### src/rtl/uart_tx_arbiter.sv
// Round-robin arbiter sharing one UART transmitter between NUM_REQ byte producers.
// Captures one byte per frame, pulses the UART enable once, then follows busy through rise and fall.
module uart_tx_arbiter #(
  parameter int unsigned NUM_REQ          = 4,
  parameter int unsigned INPUT_DATA_WIDTH = 8,
  parameter int unsigned BUSY_TIMEOUT     = 64
) (
  input  logic                                  clk,
  input  logic                                  reset,
  input  logic [NUM_REQ-1:0]                    req,
  input  logic [NUM_REQ*INPUT_DATA_WIDTH-1:0]   req_data,
  output logic [NUM_REQ-1:0]                    grant,
  output logic                                  uart_enable,
  output logic [INPUT_DATA_WIDTH-1:0]           uart_data,
  input  logic                                  uart_busy,
  output logic [$clog2(NUM_REQ)-1:0]            active_id,
  output logic                                  frame_active,
  output logic                                  timeout_err
);

  localparam int unsigned ID_W  = $clog2(NUM_REQ);
  localparam int unsigned CNT_W = $clog2(BUSY_TIMEOUT + 1);
  // Counter value whose increment would reach BUSY_TIMEOUT-1.
  localparam logic [CNT_W-1:0] CNT_FIRE = CNT_W'(BUSY_TIMEOUT - 2);

  localparam logic [1:0] ST_IDLE      = 2'd0;
  localparam logic [1:0] ST_ISSUE     = 2'd1;
  localparam logic [1:0] ST_WAIT_BUSY = 2'd2;
  localparam logic [1:0] ST_WAIT_DONE = 2'd3;

  logic [1:0]                  state_q, state_d;
  logic [NUM_REQ-1:0]          grant_q, grant_d;
  logic                        uart_enable_q, uart_enable_d;
  logic [INPUT_DATA_WIDTH-1:0] uart_data_q, uart_data_d;
  logic [ID_W-1:0]             active_id_q, active_id_d;
  logic                        frame_active_q, frame_active_d;
  logic                        timeout_err_q, timeout_err_d;
  logic [ID_W-1:0]             rr_ptr_q, rr_ptr_d;
  logic [CNT_W-1:0]            cnt_q, cnt_d;

  logic                        sel_found;
  logic [ID_W-1:0]             sel_idx;

  // Circular search for the first requester at or after the rr pointer.
  always_comb begin
    sel_found = 1'b0;
    sel_idx   = '0;
    for (int unsigned i = 0; i < NUM_REQ; i++) begin
      if (!sel_found && req[ID_W'((32'(rr_ptr_q) + i) % NUM_REQ)]) begin
        sel_found = 1'b1;
        sel_idx   = ID_W'((32'(rr_ptr_q) + i) % NUM_REQ);
      end
    end
  end

  always_comb begin
    state_d        = state_q;
    grant_d        = '0;
    uart_enable_d  = 1'b0;
    uart_data_d    = uart_data_q;
    active_id_d    = active_id_q;
    frame_active_d = frame_active_q;
    timeout_err_d  = 1'b0;
    rr_ptr_d       = rr_ptr_q;
    cnt_d          = cnt_q;

    case (state_q)
      ST_IDLE: begin
        if (sel_found && !uart_busy) begin
          grant_d[sel_idx] = 1'b1;
          uart_enable_d    = 1'b1;
          uart_data_d      = req_data[32'(sel_idx)*INPUT_DATA_WIDTH +: INPUT_DATA_WIDTH];
          active_id_d      = sel_idx;
          frame_active_d   = 1'b1;
          state_d          = ST_ISSUE;
        end
      end
      ST_ISSUE: begin
        rr_ptr_d = ID_W'((32'(active_id_q) + 32'd1) % NUM_REQ);
        cnt_d    = '0;
        state_d  = ST_WAIT_BUSY;
      end
      ST_WAIT_BUSY: begin
        if (uart_busy) begin
          state_d = ST_WAIT_DONE;
        end else begin
          cnt_d = cnt_q + CNT_W'(1);
          // UART never acknowledged: drop the byte and free the transmitter.
          if (cnt_q == CNT_FIRE) begin
            timeout_err_d  = 1'b1;
            frame_active_d = 1'b0;
            state_d        = ST_IDLE;
          end
        end
      end
      ST_WAIT_DONE: begin
        if (!uart_busy) begin
          frame_active_d = 1'b0;
          state_d        = ST_IDLE;
        end
      end
      default: state_d = ST_IDLE;
    endcase
  end

  always_ff @(posedge clk) begin
    if (reset) begin
      state_q        <= ST_IDLE;
      grant_q        <= '0;
      uart_enable_q  <= 1'b0;
      uart_data_q    <= '0;
      active_id_q    <= '0;
      frame_active_q <= 1'b0;
      timeout_err_q  <= 1'b0;
      rr_ptr_q       <= '0;
      cnt_q          <= '0;
    end else begin
      state_q        <= state_d;
      grant_q        <= grant_d;
      uart_enable_q  <= uart_enable_d;
      uart_data_q    <= uart_data_d;
      active_id_q    <= active_id_d;
      frame_active_q <= frame_active_d;
      timeout_err_q  <= timeout_err_d;
      rr_ptr_q       <= rr_ptr_d;
      cnt_q          <= cnt_d;
    end
  end

  assign grant        = grant_q;
  assign uart_enable  = uart_enable_q;
  assign uart_data    = uart_data_q;
  assign active_id    = active_id_q;
  assign frame_active = frame_active_q;
  assign timeout_err  = timeout_err_q;

endmodule
### config.mk
export PLATFORM = ihp-sg13g2
export DESIGN_NAME = uart_tx_arbiter
export DESIGN_NICKNAME = d
export VERILOG_FILES = /design/src/rtl/uart_tx_arbiter.sv
export SDC_FILE = /design/constraint.sdc
export NUM_CORES = 1
export LEC_CHECK = 0
export CORE_UTILIZATION = 45
export CTS_CLUSTER_SIZE = 8
export DETAILED_ROUTE_END_ITERATION = 10
export DONT_BUFFER_PORTS = 1
export PLACE_DENSITY = 0.71
export SETUP_SLACK_MARGIN = 0.3
export SYNTH_ARGS = -nofsm -noshare
export SYNTH_HDL_FRONTEND = slang
export SYNTH_SLANG_ARGS = --single-unit
### constraint.sdc
create_clock -name clk -period 1.2 [get_ports clk]
set_clock_uncertainty 0.15 [all_clocks]
set_input_delay 0.18 -clock clk [delete_from_list [all_inputs] [get_ports clk]]
set_output_delay 0.18 -clock clk [all_outputs]
set_load 0.005 [all_outputs]
==> results.cfg, run 1 <==
[logic_synthesis]
yosys.area.top_type = dfrbpq_1
synth-xor-area-share = 0.0185
yosysMostFrequentCell = dfrbpq_1
synth_commonest_cells = 28 x dfrbpq_1, 21 x inv_1, 20 x a21oi_1
synth_top_cell_area_share = 0.438
syn_area_um2 = 3140
synth-main-ff-cell = dfrbpq_1
ys_warn_count = 1
ys_types = 30
ys_top_cells_by_area = dfrbpq_1 44%, a21o_1 6.9%, a21oi_1 5.8%, nand3_1 5.2%, nand2_1 3.9%
synth_compound_area_frac = 0.176
muxShareOfSynthArea = 0.0122
synth_cells = 211
synth-seq-area-share = 0.438
synth_comb_area_leader = simple AND/OR/NAND/NOR gates
ys_ff_latch = 28
avgSynthCellArea_um2 = 14.9
synth-simple-area-share = 0.270

[worst_setup_path]
cp_slowest_stage_delay_ns = 0.20
cpMaxStageDelayCell = dfrbpq_2
critPathKind = reg2reg
r2r-start = rr_ptr_q[1]$_SDFFE_PP0P_
crit_top_cell = a21o_1
cp.depth = 7
crit_required_ns = 1.14
path_buf_inv = 2
cp_top_family = compound AO/OA/AOI/OAI gates
crit_chain = mux2_2 -> a22oi_1 -> buf_4 -> buf_1 -> a21o_1 -> a21o_1 -> nand3_1
r2r-end = uart_data[3]$_SDFFE_PP0P_
rrSetupSlack_ns = -0.1
path_max_fanout = 7
end_kind = flip-flop
worstPathArrival_ns = 1.23
reg2reg_depth = 7
startpoint_type = flip-flop

[power]
leakagePower_nw = 176
peakVddDrop_uv = 5590
powerDensity_nw_per_um2 = 518
p_total_mw = 2.14

[drt]
vias_per_cell = 5.46
wl_metal3_um = 2820
wl_per_cell_um = 23.2
route.top_layer_used = Metal4
first_pass_iters = 4
drt-initial-drc-count = 73
drt-metal2-wl_um = 3830
route.metal4.wl_um = 214
drc = 0
drt.antenna.violating_nets = 0
vias = 1616
finalWirelength_um = 6860

[outcome]
status = finished with violations
violations = negative hold slack, negative setup slack

[finish]
fin_nets = 335
area_delta_synth_final_pct = 31.8
fin_cells = 296
drive_gt1_frac = 0.260
antenna_cells = 0
final_area_um2 = 4130

[timing]
fmax_ghz = 0.772
setup_viol = 9
hold_viol = 14
rsz0062_at_grt = yes
slew_viol_final = 0
relSlewSlack = 0.907
period_share = 1.08
setup_slack_ns = -0.0952
setup_tns_ns = -0.492
holdWs_ns = -0.122
period_needed_ns = 1.30
drv_fanout = 0
worstMarginPinSlew_ns = 0.233

[clock_tree]
cts_buffers = 5
clk_latency_ns = 0.20
clockBufferDepth = 2
clkSinkCount = 28
clkSlewWorstSetupHoldPaths_ns = 0.06
cts_tree = built
cts_hold_buf = 1
h-tree-depth = 2
root_buffer = buf_4

[worst_hold_path]
min_from = reset
min_to = active_id[0]$_SDFFE_PP0P_
min_path_cells = 1
min_path_type = in2reg

[grt]
antenna_found_initial = 0
grt_pass1_wl_um = 10100
track_usage = 0.0660
grt_pass1_vias = 1638
grt_max_degree = 18
grt-ovfl-total = 0

[place]
place_congestion = 0.546
hpwl_um = 4830
dp_slack_ns = -0.0782
dp_cells = 263
numPortBuffers = 0
placed_cell_area_um2 = 3570

[floorplan]
die_h_um = 118
num_tap_cells = 0
rows = 21
core_area_um2 = 6590
dieArea_um2 = 14000
pin_count = 56
fp.dieW_um = 118
initial_core_util = 0.476

[flow_run]
drv_cap = 0
-- layout make-up --
class / count / area, um^2
clock buffer: 7 / 87.1
fill: 340 / 2460
inverter: 21 / 129
multi-input combinational: 148 / 1650
sequential: 28 / 1390
tie: 28 / 203
timing repair buffer: 64 / 673
-- what timing repair did --
item / in CTS / in global routing
hold endpoints to repair: 16 / 15
pin swaps: 29 / 28
gates resized for setup: 36 / 20
endpoints found under the setup margin: 26 / 28
setup buffers: 8 / 17
-- flip-flops by register name, summed over array words and instances, names as in the netlist --
name / cells
uart_data: 8
cnt_q: 7
grant: 4
active_id: 2
rr_ptr_q: 2
state_q: 2
frame_active: 1
timeout_err: 1
uart_enable: 1
-- worst register-to-register path, stage by stage, from the launching register on --
cell	delay [ns]
dfrbpq_2	0.20
mux2_2	0.17
a22oi_1	0.11
buf_4	0.16
buf_1	0.10
a21o_1	0.11
a21o_1	0.10
nand3_1	0.07
-- routing by layer --
metal / global-route usage / vias to the layer above
Metal1: - / 886
Metal2: 0.174 / 702
Metal3: 0.0994 / 28
Metal4: 0 / 0
Metal5: 0 / -
-- cells in the final DEF, fill, tap and decap left out, drive strengths merged, types with 8 or more instances in the layout --
master	netlist	routed
nand2	17	17
and3	8	8
buf	13	70
tiehi	1	28
inv	21	21
dfrbpq	28	28
a21o	17	17
a21oi	20	20
o21ai	13	13
nand3	18	18
nor2	15	15
-- where the power goes --
part	total, mW	switching, mW	internal [mW]
sequential	1.37	0.0330	1.34
combinational	0.391	0.184	0.206
clock	0.380	0.206	0.173
-- how the worst max path moves through the flow --
| stage | startpoint | endpoint |
|---|---|---|
| after floorplan | rr_ptr_q[1]$_SDFFE_PP0P_ | uart_data[2]$_SDFFE_PP0P_ |
| after global placement | rr_ptr_q[1]$_SDFFE_PP0P_ | uart_data[6]$_SDFFE_PP0P_ |
| after detailed placement | rr_ptr_q[1]$_SDFFE_PP0P_ | uart_data[4]$_SDFFE_PP0P_ |
| after CTS | rr_ptr_q[1]$_SDFFE_PP0P_ | uart_data[4]$_SDFFE_PP0P_ |
| after global routing | rr_ptr_q[1]$_SDFFE_PP0P_ | uart_data[4]$_SDFFE_PP0P_ |
| final | rr_ptr_q[1]$_SDFFE_PP0P_ | uart_data[3]$_SDFFE_PP0P_ |
-- through the flow --
stage               hold WS (ns)  utilization
detailed placement        0.0933        0.541
CTS                       -0.121        0.594
global placement          0.0919        0.541
finish                    -0.122        0.627
floorplan                 0.0937            -
global route              -0.136        0.627
-- cell families (layout without fill, tap and decap cells) --
logic type	Yosys count	count (layout)
AO/OA/AOI/OAI	53	53
AND/OR/NAND/NOR	89	89
other	1	28
multiplexers	2	2
XOR/XNOR	4	4
buffers and inverters	34	92
flip-flops	28	28
Note: power is estimated with default switching activity, not from simulation.
==> inputs of run 2 (changes only) <==
==> constraint.sdc (replaced) <==
create_clock -name clk -period 1.1 [get_ports clk]
set_clock_uncertainty 0.15 [all_clocks]
set_input_delay 0.165 -clock clk [delete_from_list [all_inputs] [get_ports clk]]
set_output_delay 0.165 -clock clk [all_outputs]
set_load 0.005 [all_outputs]
==> run 2 against run 1 <==
- the run ends with negative setup slack unresolved
- core utilization grew 1.5 points
- via count grew 4.3%
- clock-buffer cell count grew 1
- sequential power grew 9%
- cell count grew 0.34%
- worst setup slack lost 0.052 ns
- largest cell class unchanged
- sequential cell count is the same
- highest routed layer is now Metal5
- total power grew 11%
- critical path type unchanged
==> results.cfg, run 2 (synthesis gave the netlist of run 1 again) <==
[outcome]
status = finished with violations
violations = negative setup slack

[worst_setup_path]
critPathKind = reg2reg
end_kind = flip-flop
crit_required_ns = 1.03
cpMaxStageDelayCell = dfrbpq_2
startpoint_type = flip-flop
path_max_fanout = 7
crit_top_cell = a21o_1
worstPathArrival_ns = 1.18
crit_chain = mux2_2 -> a22oi_1 -> buf_4 -> buf_8 -> a21o_1 -> a21o_1 -> nand3_1
cp_slowest_stage_delay_ns = 0.20

[place]
hpwl_um = 4990
numPortBuffers = 0
place_congestion = 0.547

[floorplan]
die_h_um = 118
core_area_um2 = 6590
pin_count = 56
num_tap_cells = 0
fp.dieW_um = 118
initial_core_util = 0.476
rows = 21
dieArea_um2 = 14000

[timing]
holdWs_ns = 0.00994
setup_slack_ns = -0.148
setup_viol = 17
slew_viol_final = 0
hold_viol = 0
drv_fanout = 0
rsz0062_at_grt = yes
fmax_ghz = 0.802
worstMarginPinSlew_ns = 0.249
period_share = 1.13
period_needed_ns = 1.25
relSlewSlack = 0.901

[power]
power_frac_seq = 0.629
peakVddDrop_uv = 4890
internal_power_mw = 1.91
p_total_mw = 2.38
clkPwrFrac = 0.178
powerDensity_nw_per_um2 = 562
leakagePower_nw = 171
swShare = 0.198
p_sw_mw = 0.472
combPwrFrac = 0.193

[finish]
area_delta_synth_final_pct = 35.0
largest_reg_flops = 8
final_cell_mix = 38 x buf_1, 28 x tiehi, 20 x dfrbpq_1, 19 x inv_1, 18 x nand3_1
layout_commonest_cell = buf_1
drive_gt1_frac = 0.256
antenna_cells = 0
fillers = 360
fin_nets = 335

[flow_run]
drv_cap = 0

[drt]
drt-initial-drc-count = 172
drt.antenna.violating_nets = 0
first_pass_iters = 4
vias = 1685
drc = 0
wl_per_cell_um = 23.4
vias_per_cell = 5.67
finalWirelength_um = 6960

[grt]
grt_max_degree = 15
grt_use_metal4 = 0
grt-ovfl-total = 0
use_metal2 = 0.180
track_usage = 0.0666
use_metal3 = 0.0973
grt_busiest_layer = Metal2
antenna_found_initial = 0
grt_pass1_vias = 1699
grt_pass1_wl_um = 10400

[clock_tree]
cts_tree = built
h-tree-depth = 2
root_buffer = buf_4
clockBufferDepth = 2
cts_buffers = 5
clk_latency_ns = 0.19
clkSlewWorstSetupHoldPaths_ns = 0.06
clkSinkCount = 28

[worst_hold_path]
min_path_type = in2reg
run 2: power groups by stage:
stage               combinational, mW  sequential, mW  clock [mW]
detailed placement              0.348            1.52           0
global placement                0.341            1.52           0
finish                          0.459            1.50       0.425
global route                    0.500            1.50       0.487
CTS                             0.407            1.50       0.443
floorplan                       0.250            1.50           0
run 2: layer usage:
| layer | routed length, um | vias up |
|---|---|---|
| Metal1 | - | 885 |
| Metal2 | 3820 | 750 |
| Metal3 | 2880 | 48 |
| Metal4 | 252 | 2 |
| Metal5 | 11 | - |
run 2: final cells by class:
class / instances / area, um^2 / share of cell area
clock buffer: 8 / 94.3 / 0.0223
inverter: 21 / 129 / 0.0304
multi-input combinational: 148 / 1650 / 0.390
sequential: 28 / 1390 / 0.327
tie: 28 / 203 / 0.0480
timing repair buffer: 64 / 767 / 0.181
run 2: worst paths after layout:
kind / start / to / slack [ns] / depth (start not counted)
setup / recovery: rr_ptr_q[1]$_SDFFE_PP0P_ / uart_data[7]$_SDFFE_PP0P_ / -0.15 / 7
hold / removal: uart_busy / cnt_q[1]$_SDFFE_PP0P_ / 0.01 / 3
setup reg to reg: rr_ptr_q[1]$_SDFFE_PP0P_ / uart_data[7]$_SDFFE_PP0P_ / -0.15 / 7
hold reg to reg: cnt_q[5]$_SDFFE_PP0P_ / cnt_q[5]$_SDFFE_PP0P_ / 0.17 / 2
run 2: timing repair:
action                                  in CTS  in global routing
hold endpoints to repair                    15                  0
hold buffers                                 2                  0
resized for setup                           28                 20
pin swaps                                   32                 23
setup buffers                               15                  5
endpoints found under the setup margin      28                 28
gates cloned                                 0                  0
run 2: critical path, delay by kind of cell (launching register included):
kind,cells,cell delay [ns]
simple gates,1,0.07
compound gates,3,0.30
mux,1,0.17
flops,1,0.20
buf+inv,2,0.24
run 2: per-stage QoR:
stage | worst slack, ns | TNS [ns] | std cells | util | cell area, um^2
floorplan | -0.0718 | -0.608 | 238 | - | 3410
global placement | -0.145 | -1.39 | 265 | 0.560 | 3690
detailed placement | -0.144 | -1.56 | 265 | 0.560 | 3690
CTS | -0.144 | -1.54 | 290 | 0.615 | 4050
global route | -0.206 | -2.54 | 297 | 0.642 | 4230
finish | -0.148 | -1.50 | 297 | 0.642 | 4230
==> inputs of run 3 (changes only) <==
--- a/config.mk
+++ b/config.mk
@@ -10,6 +10,7 @@
 export DETAILED_ROUTE_END_ITERATION = 10
 export DONT_BUFFER_PORTS = 1
 export PLACE_DENSITY = 0.71
+export REMOVE_ABC_BUFFERS = 1
 export SETUP_SLACK_MARGIN = 0.3
 export SYNTH_ARGS = -nofsm -noshare
 export SYNTH_HDL_FRONTEND = slang
==> run 3 against run 2 <==
- the flow finishes with violations (negative hold slack, negative setup slack)
- wire length is 3.1% lower
- fmax decreased by 2.8%
- worst hold slack worse by 0.15 ns
- sequential share of layout area increased by 0.62 points
- worst setup slack worse by 0.036 ns
- global-route usage down 0.43 points
- combinational power fell by 5.4%
- total power decreased by 3.5%
- clock-buffer cell count fell by 3
- first-iteration DRC count decreased by 38%
- critical path type unchanged
- critical endpoint is now uart_data[1]$_SDFFE_PP0P_
==> results.cfg, run 3 (synthesis gave the netlist of run 1 again) <==
[worst_setup_path]
rrSetupSlack_ns = -0.18
cp-startpoint = rr_ptr_q[1]$_SDFFE_PP0P_
worstPathArrival_ns = 1.20
cp.depth = 7
reg2reg_depth = 7
r2r-end = uart_data[1]$_SDFFE_PP0P_
cp_slowest_stage_delay_ns = 0.19
crit_top_cell = a21o_1
r2r-start = rr_ptr_q[1]$_SDFFE_PP0P_
end_kind = flip-flop
cp-endpoint = uart_data[1]$_SDFFE_PP0P_
cp_top_family = compound AO/OA/AOI/OAI gates
cpMaxStageDelayCell = dfrbpq_1
path_max_fanout = 4
crit_chain = mux2_2 -> a22oi_1 -> buf_2 -> buf_1 -> a21o_1 -> a21o_1 -> nand3_1
critPathKind = reg2reg
startpoint_type = flip-flop
path_buf_inv = 2
crit_required_ns = 1.02

[power]
p_total_mw = 2.30
peakVddDrop_uv = 7090
leakagePower_nw = 176
powerDensity_nw_per_um2 = 555

[clock_tree]
cts_tree = built
h-tree-depth = 2
clockBufferDepth = 2
root_buffer = buf_4
clk_latency_ns = 0.19
cts_buffers = 5
clkSinkCount = 28
cts_hold_buf = 1
clkSlewWorstSetupHoldPaths_ns = 0.05

[drt]
vias_per_cell = 5.48
drc = 0
drt.antenna.violating_nets = 0
route.metal4.wl_um = 255
first_pass_iters = 4
drt-initial-drc-count = 107
wl_per_cell_um = 22.2
drt-metal2-wl_um = 3860
finalWirelength_um = 6740
wl_metal3_um = 2630
vias = 1659

[grt]
grt_pass1_wl_um = 9810
grt_max_degree = 18
antenna_found_initial = 0
grt_pass1_vias = 1568
track_usage = 0.0623
grt-ovfl-total = 0

[timing]
relSlewSlack = 0.896
worstMarginPinSlew_ns = 0.260
drv_fanout = 0
fmax_ghz = 0.779
setup_viol = 18
holdWs_ns = -0.136
slew_viol_final = 0
period_needed_ns = 1.28
setup_slack_ns = -0.183
period_share = 1.17
hold_viol = 14
rsz0062_at_grt = yes

[finish]
largest_reg_flops = 8
antenna_cells = 0
final_cell_mix = 46 x buf_1, 28 x tiehi, 23 x dfrbpq_1, 20 x inv_1, 18 x nand3_1
drive_gt1_frac = 0.218
fillers = 342
area_delta_synth_final_pct = 32.0
fin_nets = 344
final_area_um2 = 4140
layout_commonest_cell = buf_1

[worst_hold_path]
min_path_cells = 1
min_path_type = in2reg

[place]
placed_cell_area_um2 = 3610
numPortBuffers = 0
hpwl_um = 4650
place_congestion = 0.513

[floorplan]
pin_count = 56
num_tap_cells = 0
core_area_um2 = 6590
rows = 21
fp.dieW_um = 118
dieArea_um2 = 14000
initial_core_util = 0.476
die_h_um = 118

[flow_run]
drv_cap = 0

[outcome]
status = finished with violations
violations = negative hold slack, negative setup slack
-- run 3: repair_timing --
| action | CTS | global route |
|---|---|---|
| hold endpoints to repair | 15 | 14 |
| endpoints found under the setup margin | 27 | 28 |
| resized for setup | 32 | 16 |
| setup buffers | 20 | 7 |
| pin swaps | 31 | 6 |
-- run 3: power by group --
part | total [mW] | switching [mW] | internal [mW]
Clock | 0.367 | 0.199 | 0.168
Combinational | 0.434 | 0.207 | 0.227
Sequential | 1.50 | 0.0358 | 1.46
Total | 2.30 | 0.441 | 1.86
-- run 3: how the worst min path moves through the flow --
| stage | start | end | slack (ns) |
|---|---|---|---|
| after floorplan | reset | active_id[0]$_SDFFE_PP0P_ | 0.07 |
| after global placement | reset | cnt_q[1]$_SDFFE_PP0P_ | 0.07 |
| after detailed placement | reset | cnt_q[1]$_SDFFE_PP0P_ | 0.07 |
| after CTS | reset | state_q[0]$_SDFFE_PP0P_ | -0.14 |
| after global routing | reset | state_q[0]$_SDFFE_PP0P_ | -0.14 |
| final | reset | state_q[0]$_SDFFE_PP0P_ | -0.14 |
-- run 3: per-stage QoR --
| stage | instances | hold WS [ns] | utilization | setup TNS, ns | worst slack, ns |
|---|---|---|---|---|---|
| after floorplan | 225 | 0.0677 | - | -7.62 | -0.624 |
| after global placement | 270 | 0.0749 | 0.547 | -1.10 | -0.117 |
| after detailed placement | 270 | 0.0743 | 0.547 | -1.38 | -0.156 |
| after CTS | 296 | -0.137 | 0.605 | -1.48 | -0.150 |
| after global routing | 303 | -0.141 | 0.628 | -3.45 | -0.259 |
| final | 303 | -0.136 | 0.628 | -1.80 | -0.183 |
-- run 3: cell type report --
cell class / count / area (um^2) / area share
inverter: 21 / 116 / 0.0281
timing repair buffer: 73 / 740 / 0.179
tie: 28 / 203 / 0.0491
sequential: 28 / 1380 / 0.334
clock buffer: 5 / 72.6 / 0.0175
multi-input combinational: 148 / 1630 / 0.393
-- run 3: per-layer routing --
metal | share of wire | GRT usage
Metal2 | 0.57 | 0.169
Metal3 | 0.39 | 0.0899
Metal4 | 0.038 | 0
Metal5 | 0 | 0
